### config.mk
export PLATFORM = asap7
export DESIGN_NAME = microinstruction_pipe
export DESIGN_NICKNAME = d
export VERILOG_FILES = /design/src/rtl/microinstruction_pkg.sv /design/src/rtl/microinstruction_stage.sv /design/src/rtl/microinstruction_pipe.sv
export SDC_FILE = /design/constraint.sdc
export NUM_CORES = 1
export LEC_CHECK = 0
export ABC_AREA = 1
export BUFFER_PORTS_ARGS = -buffer_cell BUFx2_ASAP7_75t_R
export CAP_MARGIN = 10
export CORE_UTILIZATION = 61
export CORNER = TC
export CTS_CLUSTER_SIZE = 25
export DETAILED_ROUTE_END_ITERATION = 7
export GPL_ROUTABILITY_DRIVEN = 0
export PLACE_DENSITY = 0.95
export SLEW_MARGIN = 20
export SYNTH_ARGS = -nofsm -noshare
export SYNTH_HDL_FRONTEND = slang
export SYNTH_SLANG_ARGS = --single-unit
### constraint.sdc
# times in ps, capacitances in fF
create_clock -name clock -period 540 [get_ports clock]
set_clock_uncertainty 20 [all_clocks]
set_input_delay 81 -clock clock [delete_from_list [all_inputs] [get_ports clock]]
set_output_delay 81 -clock clock [all_outputs]
set_load 2 [all_outputs]
### src/rtl/microinstruction_pkg.sv
// Purpose: shared widths and the packed {C,T} microinstruction word for the pipe.
// Latency: n/a (types and constants only).
// Backpressure: n/a.
package microinstruction_pkg;

    localparam int CW_DEFAULT = 6;
    localparam int TW_DEFAULT = 7;

    // C sits in the upper bits and T in the lower bits. The pipe uses the same
    // {c, t} ordering when it builds a word from any other CW/TW.
    typedef struct packed {
        logic [CW_DEFAULT-1:0] c;
        logic [TW_DEFAULT-1:0] t;
    } uinstr_t;

    localparam int UINSTR_W = $bits(uinstr_t);

endpackage

### src/rtl/microinstruction_stage.sv
// Purpose: one pipe slot, holding a valid bit and a {C,T} payload.
// Latency: 1 cycle. The slot loads on the edge where advance=1.
// Backpressure: holds while advance=0. flush clears only the valid bit. reset_n clears everything.
// Ports: clock/reset_n (sync, active-low); flush, advance and in_vld/in_dat from the
//        predecessor; vld/dat are registered; vld_nxt is next-cycle valid for occupancy.
module microinstruction_stage
    import microinstruction_pkg::*;
#(
    parameter int W = UINSTR_W
) (
    input  logic         clock,
    input  logic         reset_n,
    input  logic         flush,
    input  logic         advance,
    input  logic         in_vld,
    input  logic [W-1:0] in_dat,
    output logic         vld,
    output logic         vld_nxt,
    output logic [W-1:0] dat
);

    logic         vld_q, vld_d;
    logic [W-1:0] dat_q, dat_d;

    always_comb begin
        vld_d = vld_q;
        dat_d = dat_q;
        if (flush) begin
            vld_d = 1'b0;
        end else if (advance) begin
            vld_d = in_vld;
            // When the slot advances into a bubble, the payload keeps its old
            // value so that the data path does not toggle on empty slots.
            if (in_vld) begin
                dat_d = in_dat;
            end
        end
    end

    always_ff @(posedge clock) begin
        if (!reset_n) begin
            vld_q <= 1'b0;
            dat_q <= '0;
        end else begin
            vld_q <= vld_d;
            dat_q <= dat_d;
        end
    end

    assign vld     = vld_q;
    assign vld_nxt = reset_n ? vld_d : 1'b0;
    assign dat     = dat_q;

endmodule

### src/rtl/microinstruction_pipe.sv
// Purpose: a DEPTH-stage valid/ready pipe for {C,T} microinstructions in which bubbles collapse.
// Latency: DEPTH cycles from the input transfer to out_valid. Throughput is one word per cycle.
// Backpressure: a stage stalls only if it and every later stage are full and out_ready=0.
// Ports: clock/reset_n (sync, active-low); flush kills all in-flight words;
//        in_* and out_* are valid/ready handshakes. out_c/out_t are zero when out_valid=0.
//        stage_valid (bit 0 = first stage) and occupancy are registered status outputs.
module microinstruction_pipe
    import microinstruction_pkg::*;
#(
    parameter int DEPTH = 3,
    parameter int CW    = CW_DEFAULT,
    parameter int TW    = TW_DEFAULT
) (
    input  logic                       clock,
    input  logic                       reset_n,
    input  logic                       flush,
    input  logic                       in_valid,
    input  logic [CW-1:0]              in_c,
    input  logic [TW-1:0]              in_t,
    output logic                       in_ready,
    output logic                       out_valid,
    output logic [CW-1:0]              out_c,
    output logic [TW-1:0]              out_t,
    input  logic                       out_ready,
    output logic [DEPTH-1:0]           stage_valid,
    output logic [$clog2(DEPTH+1)-1:0] occupancy
);

    localparam int DW = CW + TW;
    localparam int OW = $clog2(DEPTH+1);

    logic [DEPTH-1:0] vld;
    logic [DEPTH-1:0] vld_nxt;
    logic [DEPTH-1:0] adv;
    logic [DW-1:0]    dat [DEPTH];
    logic [OW-1:0]    occ_q, occ_d;

    // The advance chain is built from the output backwards. A stage moves if it
    // is empty or if its successor moves. An empty slot anywhere downstream
    // therefore lets every earlier stage move up, which collapses the bubble.
    always_comb begin
        adv            = '0;
        adv[DEPTH-1]   = !vld[DEPTH-1] || out_ready;
        for (int i = DEPTH - 2; i >= 0; i--) begin
            adv[i] = !vld[i] || adv[i+1];
        end
    end

    for (genvar g = 0; g < DEPTH; g++) begin : g_stage
        logic          prev_vld;
        logic [DW-1:0] prev_dat;

        if (g == 0) begin : g_head
            assign prev_vld = in_valid;
            assign prev_dat = {in_c, in_t};
        end else begin : g_body
            assign prev_vld = vld[g-1];
            assign prev_dat = dat[g-1];
        end

        microinstruction_stage #(
            .W (DW)
        ) u_stage (
            .clock   (clock),
            .reset_n (reset_n),
            .flush   (flush),
            .advance (adv[g]),
            .in_vld  (prev_vld),
            .in_dat  (prev_dat),
            .vld     (vld[g]),
            .vld_nxt (vld_nxt[g]),
            .dat     (dat[g])
        );
    end

    // Occupancy is registered from the next-state valid bits. It therefore
    // updates on the same edge as stage_valid and cannot exceed DEPTH.
    always_comb begin
        occ_d = '0;
        for (int i = 0; i < DEPTH; i++) begin
            occ_d = occ_d + OW'(vld_nxt[i]);
        end
    end

    always_ff @(posedge clock) begin
        if (!reset_n) begin
            occ_q <= '0;
        end else begin
            occ_q <= occ_d;
        end
    end

    always_comb begin
        out_c = '0;
        out_t = '0;
        if (vld[DEPTH-1]) begin
            out_c = dat[DEPTH-1][DW-1:TW];
            out_t = dat[DEPTH-1][TW-1:0];
        end
    end

    assign in_ready    = adv[0] && !flush;
    assign out_valid   = vld[DEPTH-1];
    assign stage_valid = vld;
    assign occupancy   = occ_q;

endmodule
==> flow_summary.ini <==
[critical_path]
timing.rr.start = g_stage[2].u_stage.vld
max_stage_delay_ps = 123
worstPathCellList = NOR2x2, NAND3x2, AND2x4, BUFx2
start_kind = flip-flop
cp.required_ps = 439
path_buf_inv = 1
startpoint = g_stage[2].u_stage.vld
critPathCaptureType = output port
r2r_setup_slack_ps = 135
critical-path-slowest-cell = DFFHQNx1
cp_top_family = flip-flops
cp_data_arrival_time_ps = 307
crit_path_category = flip-flop to output port
crit_path_max_fanout = 15

[yosys]
yosysTopAreaCellShare = 0.424
synth_top_cells_by_area = DFFHQNx1 (42%), AOI21x1 (12%), OA21x2 (8.8%)
synth_sequential_area_ratio = 0.424
synth.largest_area_cell = DFFHQNx1
yosysWarnings = 1
syn_area_um2 = 30.3
synth-seq-cells = 44
synth_cells = 211
mappedNetlistNets = 229
yosys.cell_types.count = 23
synth_common_cells = DFFHQNx1 (44), AOI21x1 (30), OA21x2 (26)
yosys_most_used_dff = DFFHQNx1
asyncSetResetFlopFracSynth = 0
yosysMostFrequentCell = DFFHQNx1
post_synth.cell_area_avg_um2 = 0.143

[clock_tree]
tritoncts.num_buffers = 5
clk_pin_slew_worst_paths_ps = 40
cts_hold_repair_buffers = 0
tritoncts_num_sinks = 44
post-cts-setup-buffers = 0
cts_repair_resize_count = 0
tritoncts = done
h-tree-depth = 2
cts.path.max_buffers = 2
insertion_delay_ps = 56
cts.root.buffer_cell = BUFx2

[place]
buffers_on_ports = 37
dp_hpwl_um = 294

[layout]
drive_above_1_share = 0.439
design.final.nets = 256
areaGrowthSynthToFinish_pct = 9.39
finalCoreUtilization = 0.704
num_antenna_cells = 0

[power]
ir_drop_v = 0.00106
cellLeakagePower_nw = 28.2
netSwitchingFraction = 0.261
power.density_nw_per_um2 = 5220
pwr-share-clk = 0.272
p_switching_mw = 0.0452
pwr-share-comb = 0.135
part_of_the_total_power_dissipated_in_sequential_elements = 0.593
p_int_mw = 0.128

[grt]
maximum_number_of_pins_on_one_net_before_global_route_repair = 27
grt_pass1_vias = 1610
grt_total_ovfl = 0
grt_first_pass_wirelength_um = 669
globalRouteTotalUtil = 0.0645

[route]
post-route-drc-count = 0
avgViaCountPerCell = 5.78
first_iteration_detailed_routing_drc_count = 14
wire_per_inst_um = 1.26
detail-route-antenna-nets = 0
detail_route.wirelength_um = 365
drt_first_pass_iters = 2
routed-via-count = 1670

[timing]
post-route-period-util = 0.755
achievable-frequency_mhz = 2450
worst_pin_slew_ps = 211
slew-limit-headroom = 0.341
setup_total_negative_slack_ps = 0
period_minus_slack_ps = 408
grt_setup_unrepaired = false
final-max-slew-violation-count = 0
timing_hold_violations_final = 0
setup-violations-final = 0

[worst_hold_path]
holdCritStartpoint = in_t[3]
path_class_of_the_lowest_slack_min_delay_path = primary input to flip-flop

[floorplan]
rows = 25
dieArea_um2 = 81.8
placeableCoreArea_um2 = 47.0
die_width_um = 9.04
die_height_um = 9.04
io_pins = 38
initial_utilization = 0.644

[run_status]
outcome = finished clean

[job]
max_cap_viol_count = 0
==> metrics by stage <==
stage | instance area [µm²] | cells | hold slack (ps) | setup WS [ps] | power (mW)
2_1_floorplan | 30.3 | 211 | 46.0 | 280 | 0.128
3_3_place_gp | 32.4 | 281 | 47.6 | 142 | 0.130
3_5_place_dp | 32.4 | 281 | 47.8 | 138 | 0.130
4_1_cts | 33.1 | 289 | 22.5 | 129 | 0.174
5_1_grt | 33.1 | 289 | 19.6 | 117 | 0.177
6_report | 33.1 | 289 | 22.5 | 132 | 0.173
==> cell usage in the layout (no fill, tap or decap), drive strengths merged <==
master  Yosys  final
AO21        1      1
OR3         1      1
NOR2       30     30
INV        25     26
NAND2       5      5
AND2       14     14
BUF        17     44
AOI211      1      1
DFFHQN     44     44
AOI21      30     30
AND3        1      1
OA21       26     26
OAI21      15     15
NAND3       1      1
==> flip-flops by register name, summed over array words and instances (netlist names) <==
register,count
g_stage.u_stage.dat,39
g_stage.u_stage.vld,3
occupancy,2
==> cell type report <==
class	instances	area [µm²]
Clock inverter	1	0.0729
Sequential cell	44	12.8
Timing Repair Buffer	37	2.70
Fill cell	232	13.9
Multi-Input combinational cell	125	14.3
Clock buffer	7	0.598
Inverter	25	1.14
Tap cell	50	1.46
==> cells by family (layout without fill, tap and decap cells) <==
kind of cell / count (synthesis) / count (layout) / synth area share
flip-flops: 44 / 44 / 0.424
buffers and inverters: 42 / 70 / 0.103
AO/OA/AOI/OAI: 73 / 73 / 0.270
AND/OR/NAND/NOR: 52 / 52 / 0.203
==> final timing paths <==
path                                             endpoint  cells past startpoint
worst min register to register  g_stage[2].u_stage.dat[6]                      2
worst min-delay path            g_stage[0].u_stage.dat[3]                      3
worst max register to register  g_stage[1].u_stage.dat[9]                      4
worst max-delay path                             in_ready                      4
==> layer usage <==
layer,wire length [µm],track usage,vias to the layer above,part of all wire
M7,0,0,-,0
M6,0,0,0,0
M5,16,0.0289,0,0.044
M4,31,0.0313,24,0.085
M3,163,0.116,63,0.45
M2,154,0.142,863,0.42
M1,-,-,720,-
==> power groups by stage <==
stage	sequential (mW)	clock [mW]	combinational [mW]
floorplan	0.107	0	0.0211
global placement	0.107	0	0.0230
detailed placement	0.107	0	0.0234
CTS	0.103	0.0477	0.0235
global route	0.103	0.0504	0.0244
finish	0.103	0.0469	0.0233
==> worst register-to-register path: cells and delay by family (launching register included) <==
| kind | cells | stage delay, ps |
|---|---|---|
| AO/OA/AOI/OAI | 1 | 54 |
| flip-flops | 1 | 123 |
| AND/OR/NAND/NOR | 3 | 196 |
No activity file was read; power rests on OpenSTA's default activity.
